File: config.mk
export PLATFORM = asap7
export DESIGN_NAME = tmds_video_timing_ctrl
export DESIGN_NICKNAME = d
export VERILOG_FILES = /design/src/rtl/tmds_video_timing_ctrl.sv
export SDC_FILE = /design/constraint.sdc
export NUM_CORES = 1
export LEC_CHECK = 0
export BUFFER_PORTS_ARGS = -buffer_cell BUFx2_ASAP7_75t_R
export CAP_MARGIN = 20
export CORE_UTILIZATION = 45
export CORNER = WC
export DETAILED_ROUTE_END_ITERATION = 10
export PLACE_DENSITY = 0.71
export SETUP_SLACK_MARGIN = 5.0
export SLEW_MARGIN = 20
export SYNTH_ARGS = -nofsm -noshare
export SYNTH_HDL_FRONTEND = slang
export SYNTH_SLANG_ARGS = --single-unit
File: constraint.sdc
# times in ps, capacitances in fF
create_clock -name clk_i -period 420 [get_ports clk_i]
set_input_delay 42 -clock clk_i [delete_from_list [all_inputs] [get_ports clk_i]]
set_output_delay 42 -clock clk_i [all_outputs]
set_load 2 [all_outputs]
File: src/rtl/tmds_video_timing_ctrl.sv
// -----------------------------------------------------------------------------
// tmds_video_timing_ctrl
//
// Raster sequencer for one TMDS encoder channel. It generates horizontal and
// vertical timing and produces the encoder inputs disp_ena, control[1:0]
// ({vsync, hsync}) and the 8-bit pixel value d_out. All three are registered
// and aligned in the same cycle. Pixels are pulled from a show-ahead source
// with a req/valid handshake: the source pops on pix_req_o && pix_valid_i.
// Start and stop are frame-granular. Once a frame has started it always runs
// to completion.
//
// Optional feature macro: TMDS_TEST_PATTERN_EN
//   When this macro is defined, tp_sel_i selects an internal test pattern
//   (h_cnt[7:0] ^ {8{v_cnt[4]}}) and the pixel source is not popped. When it
//   is undefined, tp_sel_i is ignored.
//
// Ports
//   clk_i           pixel clock
//   rst_i           synchronous reset, active-high
//   run_i           request video output
//   pix_data_i[7:0] source pixel, valid when pix_valid_i=1
//   pix_valid_i     source has a pixel available (show-ahead)
//   underrun_clr_i  clears the sticky underrun flag
//   tp_sel_i        test pattern select (TMDS_TEST_PATTERN_EN builds only)
//   pix_req_o       pops the source this cycle (combinational)
//   disp_ena_o      encoder disp_ena (registered)
//   control_o[1:0]  encoder control, [0]=hsync, [1]=vsync (registered)
//   d_out_o[7:0]    encoder d_in (registered)
//   frame_start_o   1-clk pulse while the first pixel of a frame is on the outputs
//   underrun_o      sticky: a pixel was needed but pix_valid_i=0
//   busy_o          sequencer is not idle
// -----------------------------------------------------------------------------
module tmds_video_timing_ctrl #(
    parameter int   H_ACTIVE = 640,
    parameter int   H_FP     = 16,
    parameter int   H_SYNC   = 96,
    parameter int   H_BP     = 48,
    parameter int   V_ACTIVE = 480,
    parameter int   V_FP     = 10,
    parameter int   V_SYNC   = 2,
    parameter int   V_BP     = 33,
    parameter logic HS_POL   = 1'b0,
    parameter logic VS_POL   = 1'b0
) (
    input  logic       clk_i,
    input  logic       rst_i,
    input  logic       run_i,
    input  logic [7:0] pix_data_i,
    input  logic       pix_valid_i,
    input  logic       underrun_clr_i,
    input  logic       tp_sel_i,
    output logic       pix_req_o,
    output logic       disp_ena_o,
    output logic [1:0] control_o,
    output logic [7:0] d_out_o,
    output logic       frame_start_o,
    output logic       underrun_o,
    output logic       busy_o
);

    // Both totals must not exceed 4096 so that the counters fit in 12 bits.
    localparam int H_TOTAL = H_ACTIVE + H_FP + H_SYNC + H_BP;
    localparam int V_TOTAL = V_ACTIVE + V_FP + V_SYNC + V_BP;

    localparam logic [11:0] H_ACT_END = 12'(H_ACTIVE);
    localparam logic [11:0] H_SYNC_LO = 12'(H_ACTIVE + H_FP);
    localparam logic [11:0] H_SYNC_HI = 12'(H_ACTIVE + H_FP + H_SYNC);
    localparam logic [11:0] H_LAST    = 12'(H_TOTAL - 1);
    localparam logic [11:0] V_ACT_END = 12'(V_ACTIVE);
    localparam logic [11:0] V_SYNC_LO = 12'(V_ACTIVE + V_FP);
    localparam logic [11:0] V_SYNC_HI = 12'(V_ACTIVE + V_FP + V_SYNC);
    localparam logic [11:0] V_LAST    = 12'(V_TOTAL - 1);

    // Inactive control pattern: both syncs deasserted.
    localparam logic [1:0] CTRL_IDLE = {~VS_POL, ~HS_POL};

    typedef enum logic [1:0] {
        S_IDLE  = 2'd0,
        S_RUN   = 2'd1,
        S_DRAIN = 2'd2
    } state_t;

    state_t      state_q, state_d;
    logic [11:0] h_cnt_q, h_cnt_d;
    logic [11:0] v_cnt_q, v_cnt_d;
    logic        disp_ena_q, disp_ena_d;
    logic [1:0]  control_q, control_d;
    logic [7:0]  d_out_q, d_out_d;
    logic        frame_start_q, frame_start_d;
    logic        underrun_q, underrun_d;

    logic        running;
    logic        act;
    logic        hs;
    logic        vs;
    logic        h_wrap;
    logic        frame_end;
    logic        tp_active;
    logic [7:0]  pix_byte;

`ifdef TMDS_TEST_PATTERN_EN
    // tp_sel_i is registered so a switch only affects the following cycle.
    logic        tp_q;
    logic [7:0]  tp_byte;

    assign tp_active = tp_q;
    assign tp_byte   = h_cnt_q[7:0] ^ {8{v_cnt_q[4]}};
    assign pix_byte  = tp_q ? tp_byte : (pix_valid_i ? pix_data_i : 8'h00);

    always_ff @(posedge clk_i) begin
        if (rst_i) begin
            tp_q <= 1'b0;
        end else begin
            tp_q <= tp_sel_i;
        end
    end
`else
    logic unused_tp_sel;

    assign unused_tp_sel = tp_sel_i;
    assign tp_active     = 1'b0;
    assign pix_byte      = pix_valid_i ? pix_data_i : 8'h00;
`endif

    // Position decode for the current cycle.
    assign running   = (state_q != S_IDLE);
    assign act       = (h_cnt_q < H_ACT_END) && (v_cnt_q < V_ACT_END);
    assign hs        = (h_cnt_q >= H_SYNC_LO) && (h_cnt_q < H_SYNC_HI);
    assign vs        = (v_cnt_q >= V_SYNC_LO) && (v_cnt_q < V_SYNC_HI);
    assign h_wrap    = (h_cnt_q == H_LAST);
    assign frame_end = h_wrap && (v_cnt_q == V_LAST);

    // The request is raised for every active position, independent of
    // pix_valid_i; a missing pixel is what the underrun flag records.
    assign pix_req_o = running && act && !tp_active;

    always_comb begin
        state_d = state_q;
        h_cnt_d = h_cnt_q;
        v_cnt_d = v_cnt_q;
        unique case (state_q)
            S_IDLE: begin
                h_cnt_d = 12'd0;
                v_cnt_d = 12'd0;
                if (run_i) begin
                    state_d = S_RUN;
                end
            end
            S_RUN, S_DRAIN: begin
                if (h_wrap) begin
                    h_cnt_d = 12'd0;
                    v_cnt_d = frame_end ? 12'd0 : v_cnt_q + 12'd1;
                end else begin
                    h_cnt_d = h_cnt_q + 12'd1;
                end
                // A re-raised run resumes without disturbing the counters;
                // otherwise stopping only happens at the frame wrap.
                if (run_i) begin
                    state_d = S_RUN;
                end else if ((state_q == S_DRAIN) && frame_end) begin
                    state_d = S_IDLE;
                end else begin
                    state_d = S_DRAIN;
                end
            end
            default: begin
                state_d = S_IDLE;
                h_cnt_d = 12'd0;
                v_cnt_d = 12'd0;
            end
        endcase
    end

    always_comb begin
        disp_ena_d    = running && act;
        control_d     = running ? {vs ? VS_POL : ~VS_POL, hs ? HS_POL : ~HS_POL}
                                : CTRL_IDLE;
        d_out_d       = (running && act) ? pix_byte : 8'h00;
        frame_start_d = running && (h_cnt_q == 12'd0) && (v_cnt_q == 12'd0);
        // Set has priority over clear so a simultaneous event is never lost.
        if (pix_req_o && !pix_valid_i) begin
            underrun_d = 1'b1;
        end else if (underrun_clr_i) begin
            underrun_d = 1'b0;
        end else begin
            underrun_d = underrun_q;
        end
    end

    always_ff @(posedge clk_i) begin
        if (rst_i) begin
            state_q       <= S_IDLE;
            h_cnt_q       <= 12'd0;
            v_cnt_q       <= 12'd0;
            disp_ena_q    <= 1'b0;
            control_q     <= CTRL_IDLE;
            d_out_q       <= 8'h00;
            frame_start_q <= 1'b0;
            underrun_q    <= 1'b0;
        end else begin
            state_q       <= state_d;
            h_cnt_q       <= h_cnt_d;
            v_cnt_q       <= v_cnt_d;
            disp_ena_q    <= disp_ena_d;
            control_q     <= control_d;
            d_out_q       <= d_out_d;
            frame_start_q <= frame_start_d;
            underrun_q    <= underrun_d;
        end
    end

    assign disp_ena_o    = disp_ena_q;
    assign control_o     = control_q;
    assign d_out_o       = d_out_q;
    assign frame_start_o = frame_start_q;
    assign underrun_o    = underrun_q;
    assign busy_o        = running;

endmodule

==> flow_summary.json, run 1 <==
{
  "setup_viol": 0,
  "rows": 27,
  "setup_tns_ps": 0,
  "vias": 1812,
  "post_route_cells_drive_above_1_share_pct": 44.5,
  "ys_seq_elements": 39,
  "synth_area_per_cell_sq_um": 0.136,
  "fin_crit_ps": 409,
  "power.total_w": 0.000163,
  "start_kind": "register",
  "path_buf_inv": 1,
  "final_common_cell": "BUFx2",
  "r2r_setup_slack_ps": 13,
  "synthSimpleGateAreaFrac_pct": 32.4,
  "clk_pin_slew_worst_paths_ps": 56,
  "dr_wl_m3_um": 206,
  "start_util_pct": 47.1,
  "finalCritPeriodShare_pct": 97.5,
  "pre_cts_ws_ps": 9.52,
  "grt_max_degree": 13,
  "yosysWarnings": 1,
  "grt_use_total_pct": 6.31,
  "rsz0062_at_grt": "true",
  "worst_pin_slew_ps": 85.7,
  "synth-xor-area-share_pct": 4.98,
  "cts_root_buf": "BUFx2",
  "slowest_stage": "DFFHQNx1",
  "ant_nets": 0,
  "die_area_sq_um": 91.5,
  "pin_count": 29,
  "htree_levels": 2,
  "synth-seq-area-share_pct": 44.1,
  "io_buffers": 27,
  "insertion_delay_ps": 80,
  "powerDensity_nw_per_um2": 5060,
  "holdWs_ps": 7.13,
  "worstSetupPathType": "register to output port",
  "cts_sinks": 39,
  "vias_per_cell": 5.88,
  "synth_compound_area_share_pct": 10.2,
  "peakVddDrop_v": 0.00174,
  "die_h_um": 9.57,
  "grt_pass1_vias": 1700,
  "synthFlopType": "DFFHQNx1",
  "arrival_ps": 367,
  "required_ps": 378,
  "synth_fa_ha_area_share_pct": 0,
  "drtIter0Drc": 34,
  "fin_skew_ps": 7.96,
  "cts_buffers": 5,
  "synthTopCellsByArea": "DFFHQNx1 44%, AND3x1 6.8%, OAI21x1 5.9%, AND2x2 5.4%, OR3x1 4.4%",
  "status": "finished clean",
  "fp.dieW_um": 9.57,
  "slew_violations": 0,
  "static-leakage-power_nw": 429,
  "synth-async-reset-ratio_pct": 0,
  "setup_ws_ps": 10.5,
  "core_area_sq_um": 54.7,
  "syn_to_final_growth_pct": 25.1,
  "n_antenna_cell": 0,
  "cp_top_family": "simple AND/OR/NAND/NOR gates",
  "syn_nets": 203,
  "wl_m2_um": 183,
  "max_stage_delay_ps": 107,
  "synth_comb_area_leader": "simple AND/OR/NAND/NOR gates",
  "final_cells": 308,
  "syn_inst": 189,
  "syn_area_sq_um": 25.8,
  "max_freq_mhz": 2440,
  "tritoncts": "done",
  "routabilityCongestion": 0.501,
  "route.detailed.drc": 0,
  "drtPass1Iterations": 2,
  "grt_pass1_wl_um": 732,
  "grt_overflow": 0,
  "synth_cell_type_count": 29,
  "synth_largest_area_cell": "DFFHQNx1",
  "wl_m4_um": 40,
  "path_max_fanout": 4,
  "clock_path_buffers": 2,
  "nNetsFinal": 267,
  "drt-total-wl_um": 441,
  "end_kind": "output port",
  "hold_viol": 0,
  "wire_per_inst_um": 1.43,
  "relSlewSlack_pct": 73.2,
  "crit_path_cell_trace": "NAND2x1 > AND4x2 > AND3x1 > BUFx3",
  "hp-class": "input pin to register",
  "hpwl_um": 331,
  "mostFrequentLayoutCells": "67 x BUFx2, 39 x DFFHQNx1, 24 x INVx1",
  "synth.top_cell.area_share_pct": 44.1,
  "max_cap_violations": 0,
  "dp.cells": 280
}
report_power, final:
part	total (W)	internal, W	switching [W]
Combinational	0.0000119	0.00000661	0.00000501
Sequential	0.0000879	0.0000872	0.000000576
Clock	0.0000632	0.0000349	0.0000283
Total	0.000163	0.000129	0.0000339
routing by layer:
layer  vias up  track usage, %  share of wire [%]
M7           -               0                  0
M5           0            2.21                2.3
M4          11            2.66                9.1
M3          83            12.5                 47
M2         940            13.4                 41
M6           0               0                  0
M1         778               -                  -
worst reg2reg max path, delay by kind of cell (launching register included):
family	cells	stage delay [ps]
and+or+nand+nor	3	223
DFF	1	98
buffers and inverters	1	45
AOI/OAI and AO/OA	1	18
registers in the layout (all words and copies together) (netlist names):
register,cells
state_q,2
d_out_o,8
v_cnt_q,12
underrun_o,1
frame_start_o,1
disp_ena_o,1
control_o,2
h_cnt_q,12
cell type report:
| type | instances | area [sq um] |
|---|---|---|
| clock buffers | 8 | 1.04 |
| fillers | 297 | 22.5 |
| inverters | 24 | 1.05 |
| multi-input cells | 117 | 12.3 |
| flip-flops and latches | 39 | 11.4 |
| well taps | 54 | 1.57 |
| repair buffers | 66 | 4.93 |
synth_stat cells (2+ instances only):
library cell  instances
AND2x2               16
AND3x1               20
AND4x1                5
AND5x1                3
AO21x1                2
AOI21x1               2
BUFx2                 3
BUFx3                 2
BUFx6f                3
DFFHQNx1             39
INVx1                24
NAND2x1               6
NAND3x1               2
NOR2x1                2
OA211x2               2
OAI21x1              13
OR2x2                 3
OR2x4                 2
OR3x1                13
OR4x1                 5
OR4x2                 4
OR5x1                 5
XOR2x2                7
cell families after synthesis:
| kind of cell | Yosys count |
|---|---|
| AOI/OAI and AO/OA | 22 |
| xor gates and xnor gates | 8 |
| buffers and inverters | 33 |
| DFF | 39 |
| and+or+nand+nor | 87 |
what timing repair did:
action / in CTS / in global routing
setup buffers: 2 / 8
resized for setup: 0 / 2
setup endpoints to repair: 4 / 1
endpoints found under the hold margin: 10 / 0
hold buffers: 10 / 0
pin swaps: 0 / 2
gates cloned: 0 / 0
stage by stage:
step                      util (%)  cell area (sq um)
after CTS                     57.8               31.6
after global placement        54.3               29.7
after detailed placement      54.3               29.7
final                         58.9               32.2
after floorplan                  -               25.8
after global routing          58.9               32.2
worst paths after layout:
check	endpoint	cells past startpoint	from
setup / recovery	pix_req_o	4	state_q[0]$_SDFFE_PP0P_
hold / removal	state_q[1]$_SDFFE_PP0P_	4	run_i
setup reg to reg	v_cnt_q[10]$_SDFFE_PP0P_	5	h_cnt_q[2]$_SDFF_PP0_
hold reg to reg	v_cnt_q[11]$_SDFFE_PP0P_	2	v_cnt_q[11]$_SDFFE_PP0P_
Note: power is estimated with default switching activity, not from simulation.
==> run 2, diff against run 1 <==
==> constraint.sdc (replaced) <==
# times in ps, capacitances in fF
create_clock -name clk_i -period 420 [get_ports clk_i]
set_input_delay 21 -clock clk_i [delete_from_list [all_inputs] [get_ports clk_i]]
set_output_delay 21 -clock clk_i [all_outputs]
set_load 2 [all_outputs]
==> run 2 against run 1 <==
Effect of this change: critical path depth up 1; fmax up 0.98%; cell count up 2.3%; largest power group unchanged; worst hold slack better by 3.3 ps; critical endpoint is now v_cnt_q[10]$_SDFFE_PP0P_.
==> flow_summary.json, run 2 (synthesis gave the netlist of run 1 again) <==
{
  "grt_pass1_wl_um": 742,
  "comb_power_share_pct": 9.1,
  "drt-total-wl_um": 448,
  "static-leakage-power_nw": 422,
  "cts_sinks": 39,
  "die_area_sq_um": 91.5,
  "cts_buffers": 5,
  "switching_share_pct": 23.1,
  "routabilityCongestion": 0.500,
  "path_max_fanout": 11,
  "fin_crit_ps": 406,
  "relSlewSlack_pct": 72.4,
  "powerDensity_nw_per_um2": 4310,
  "htree_levels": 2,
  "max_freq_mhz": 2470,
  "die_h_um": 9.57,
  "core_area_sq_um": 54.7,
  "ant_nets": 0,
  "route.detailed.drc": 0,
  "start_util_pct": 47.1,
  "finish.utilization_pct": 58.9,
  "status": "finished clean",
  "hpwl_um": 324,
  "start_kind": "register",
  "vias_per_cell": 5.76,
  "end_kind": "register",
  "hp-class": "input pin to register",
  "p_seq_share_pct": 63.2,
  "fillers": 284,
  "vias": 1815,
  "arrival_ps": 459,
  "holdWs_ps": 10.4,
  "grt_max_degree": 12,
  "setup_viol": 0,
  "syn_to_final_growth_pct": 25.1,
  "tritoncts": "done",
  "fin_skew_ps": 9.88,
  "wire_per_inst_um": 1.42,
  "max_cap_violations": 0,
  "crit_end": "v_cnt_q[10]$_SDFFE_PP0P_",
  "worst_pin_slew_ps": 88.4,
  "hold_viol": 0,
  "p_sw_w": 0.0000321,
  "startpoint": "h_cnt_q[3]$_SDFF_PP0_",
  "grt_pass1_vias": 1714,
  "drtIter0Drc": 23,
  "r2r-start": "h_cnt_q[3]$_SDFF_PP0_",
  "clock_path_buffers": 2,
  "required_ps": 473,
  "rr_worst_depth": 5,
  "mostFrequentLayoutCells": "78 x BUFx2, 39 x DFFHQNx1, 24 x INVx1",
  "peakVddDrop_v": 0.00113,
  "nNetsFinal": 275,
  "final_common_cell": "BUFx2",
  "p_int_w": 0.000107,
  "r2r_setup_slack_ps": 14,
  "clk_pin_slew_worst_paths_ps": 55,
  "finalCritPeriodShare_pct": 96.5,
  "rows": 27,
  "pin_count": 29,
  "pwr-share-clk_pct": 27.7,
  "setup_tns_ps": 0,
  "worstSetupPathType": "register to register",
  "n_antenna_cell": 0,
  "cts_root_buf": "BUFx2",
  "rsz0062_at_grt": "false",
  "r2r_end": "v_cnt_q[10]$_SDFFE_PP0P_",
  "io_buffers": 27,
  "drtPass1Iterations": 3,
  "fp.dieW_um": 9.57,
  "slew_violations": 0,
  "insertion_delay_ps": 79,
  "grt_use_total_pct": 6.41,
  "grt_overflow": 0,
  "post_route_cells_drive_above_1_share_pct": 45.6
}
==> run 2: cell types whose count changed in the layout (fill, tap and decap cells not counted), sizes merged <==
cell and change:
BUF +6, INV +1
==> run 2: power groups by stage <==
stage | clock [W] | combinational (W) | sequential [W]
3_5_place_dp | 0 | 0.00000971 | 0.0000917
2_1_floorplan | 0 | 0.00000583 | 0.0000919
6_report | 0.0000385 | 0.0000127 | 0.0000879
5_1_grt | 0.0000423 | 0.0000134 | 0.0000880
3_3_place_gp | 0 | 0.00000968 | 0.0000917
4_1_cts | 0.0000398 | 0.0000124 | 0.0000879
==> run 2: how the worst min path moves through the flow <==
stage,endpoint,cells past startpoint,startpoint,slack (ps)
detailed placement,d_out_o[7]$_SDFF_PP0_,2,pix_data_i[7],58
floorplan,state_q[1]$_SDFFE_PP0P_,2,run_i,30
finish,state_q[1]$_SDFFE_PP0P_,5,run_i,10
CTS,state_q[1]$_SDFFE_PP0P_,5,run_i,7
global route,state_q[1]$_SDFFE_PP0P_,5,run_i,4
global placement,d_out_o[7]$_SDFF_PP0_,2,pix_data_i[7],58
==> run 2: final cells by class <==
| cell class | instances | area (sq um) | area share, % |
|---|---|---|---|
| multi-input combinational | 117 | 12.3 | 38.0 |
| timing repair buffer | 74 | 5.48 | 17.0 |
| clock inverter | 1 | 0.0729 | 0.226 |
| sequential | 39 | 11.4 | 35.3 |
| clock buffer | 6 | 0.437 | 1.36 |
| inverter | 24 | 1.05 | 3.25 |
| tap | 54 | 1.57 | 4.88 |
==> run 2: critical path, stage by stage, from the launching register on <==
cell,delay [ps]
DFFHQNx1,96
OR5x1,90
OR4x1,80
BUFx6f,45
OR3x1,48
AOI21x1,18
==> run 2: layer usage <==
metal	track usage (%)	vias up	part of all wire, %	wire length, um
M1	-	793	-	-
M2	13.1	952	42	186
M3	13.3	55	48	214
M4	2.57	15	7.6	34
M5	2.21	0	2.7	12
M6	0	0	0	0
M7	0	-	0	0
==> run 2: repair_timing <==
| action | CTS | global route |
|---|---|---|
| gates cloned | 0 | 0 |
| setup buffers | 2 | 2 |
| endpoints found under the hold margin | 12 | 0 |
| hold buffers | 22 | 0 |
| resized for setup | 0 | 1 |
| setup endpoints to repair | 5 | 1 |
==> run 2: stage by stage <==
step,power (W),setup slack (ps),cell area (sq um),cells
CTS,0.000140,16.1,32.1,313
global placement,0.000101,11.1,29.8,282
floorplan,0.0000977,-6.86,25.8,189
detailed placement,0.000101,10.0,29.8,282
global route,0.000144,5.15,32.3,315
finish,0.000139,14.5,32.3,315
==> run 3, diff against run 2 <==
--- a/config.mk
+++ b/config.mk
@@ -7,10 +7,11 @@
 export LEC_CHECK = 0
 export BUFFER_PORTS_ARGS = -buffer_cell BUFx2_ASAP7_75t_R
 export CAP_MARGIN = 20
-export CORE_UTILIZATION = 45
+export CORE_UTILIZATION = 51
 export CORNER = WC
+export CTS_CLUSTER_DIAMETER = 8
 export DETAILED_ROUTE_END_ITERATION = 10
-export PLACE_DENSITY = 0.71
+export PLACE_DENSITY = 0.79
 export SETUP_SLACK_MARGIN = 5.0
 export SLEW_MARGIN = 20
 export SYNTH_ARGS = -nofsm -noshare
==> run 3 against run 2 <==
Effect of this change: fmax is 1.5% lower; register-to-register slack lost 6 ps; global-route usage is 1.3 points higher; critical path type unchanged; critical endpoint is now v_cnt_q[2]$_SDFFE_PP0P_; highest routed layer unchanged; largest cell class unchanged.
==> flow_summary.json, run 3 (synthesis gave the netlist of run 1 again) <==
{
  "start_kind": "register",
  "io_buffers": 27,
  "die_area_sq_um": 83.0,
  "peakVddDrop_v": 0.00167,
  "drt-total-wl_um": 491,
  "hold_viol": 0,
  "tritoncts": "done",
  "syn_to_final_growth_pct": 30.5,
  "cts_buffers": 5,
  "cts_root_buf": "BUFx2",
  "ant_nets": 0,
  "powerDensity_nw_per_um2": 4810,
  "path_max_fanout": 5,
  "core_area_sq_um": 49.7,
  "fin_crit_ps": 412,
  "max_freq_mhz": 2430,
  "cts_sinks": 39,
  "wire_per_inst_um": 1.51,
  "required_ps": 480,
  "clock_path_buffers": 2,
  "start_util_pct": 51.9,
  "setup_viol": 0,
  "final_common_cell": "BUFx2",
  "grt_pass1_vias": 1818,
  "finalCritPeriodShare_pct": 98.0,
  "grt_pass1_wl_um": 791,
  "power.total_w": 0.000162,
  "end_kind": "register",
  "post_route_cells_drive_above_1_share_pct": 48.5,
  "drtPass1Iterations": 4,
  "worstSetupPathType": "register to register",
  "hpwl_um": 333,
  "nNetsFinal": 287,
  "route.detailed.drc": 0,
  "grt_overflow": 0,
  "mostFrequentLayoutCells": "83 x BUFx2, 39 x DFFHQNx1, 24 x INVx1",
  "static-leakage-power_nw": 457,
  "fin_skew_ps": 8.08,
  "grt_max_degree": 13,
  "routabilityCongestion": 0.494,
  "fp.dieW_um": 9.11,
  "status": "finished clean",
  "drtIter0Drc": 15,
  "relSlewSlack_pct": 73.7,
  "arrival_ps": 472,
  "die_h_um": 9.11,
  "rsz0062_at_grt": "true",
  "pin_count": 29,
  "vias_per_cell": 5.97,
  "hp-class": "input pin to register",
  "htree_levels": 2,
  "worst_pin_slew_ps": 84.0,
  "n_antenna_cell": 0,
  "holdWs_ps": 7.47,
  "grt_use_total_pct": 7.75,
  "slew_violations": 0,
  "max_cap_violations": 0,
  "insertion_delay_ps": 80,
  "vias": 1945,
  "rows": 26,
  "clk_pin_slew_worst_paths_ps": 57
}
-- run 3: repair_timing --
action                                  in CTS  in global routing
hold endpoints to repair                    12                  0
endpoints found under the setup margin       3                  5
gates resized for setup                      1                  5
hold buffers                                22                  0
pin swaps                                    0                  4
cloned                                       0                  0
setup buffers                                3                 11
-- run 3: cell type report --
type	count	area (sq um)
well taps	52	1.52
flip-flops and latches	39	11.4
clock buffers	8	0.977
inverters	24	1.05
multi-input cells	117	12.3
fillers	234	16.0
repair buffers	86	6.44
-- run 3: final timing paths --
| check | from | depth (start not counted) | slack (ps) | end |
|---|---|---|---|---|
| min | run_i | 5 | 7 | state_q[1]$_SDFFE_PP0P_ |
| min reg2reg | v_cnt_q[11]$_SDFFE_PP0P_ | 2 | 110 | v_cnt_q[11]$_SDFFE_PP0P_ |
| max | h_cnt_q[8]$_SDFF_PP0_ | 6 | 8 | v_cnt_q[2]$_SDFFE_PP0P_ |
| max reg2reg | h_cnt_q[8]$_SDFF_PP0_ | 6 | 8 | v_cnt_q[2]$_SDFFE_PP0P_ |
-- run 3: critical path, stage by stage (launching register included) --
cell	delay, ps
DFFHQNx1	90
BUFx3	38
BUFx2	30
OR4x1	51
OR5x1	96
XOR2x2	60
AND2x2	28
-- run 3: per-layer routing --
layer / wire (um) / vias to the layer above / track usage (%)
M6: 0 / 0 / 0
M2: 177 / 1028 / 15.6
M5: 15 / 0 / 2.79
M1: - / 818 / -
M7: 0 / - / 0
M4: 42 / 19 / 2.67
M3: 256 / 80 / 16.4
-- run 3: report_power, final --
| part | internal (W) | total [W] | leakage (nW) | switching, W |
|---|---|---|---|---|
| Combinational | 0.00000739 | 0.0000131 | 338 | 0.00000535 |
| Sequential | 0.0000872 | 0.0000879 | 101 | 0.000000612 |
| Clock | 0.0000329 | 0.0000608 | 17.4 | 0.0000278 |
-- run 3: through the flow --
step | setup WS (ps) | instance area, sq um | TNS, ps | instances | utilization [%]
floorplan | -6.86 | 25.8 | -13.7 | 189 | -
global placement | 12.7 | 29.9 | 0 | 282 | 60.2
detailed placement | 8.04 | 29.9 | 0 | 282 | 60.2
CTS | 5.43 | 32.7 | 0 | 315 | 65.9
global route | -0.651 | 33.6 | -0.651 | 326 | 67.7
finish | 8.20 | 33.6 | 0 | 326 | 67.7
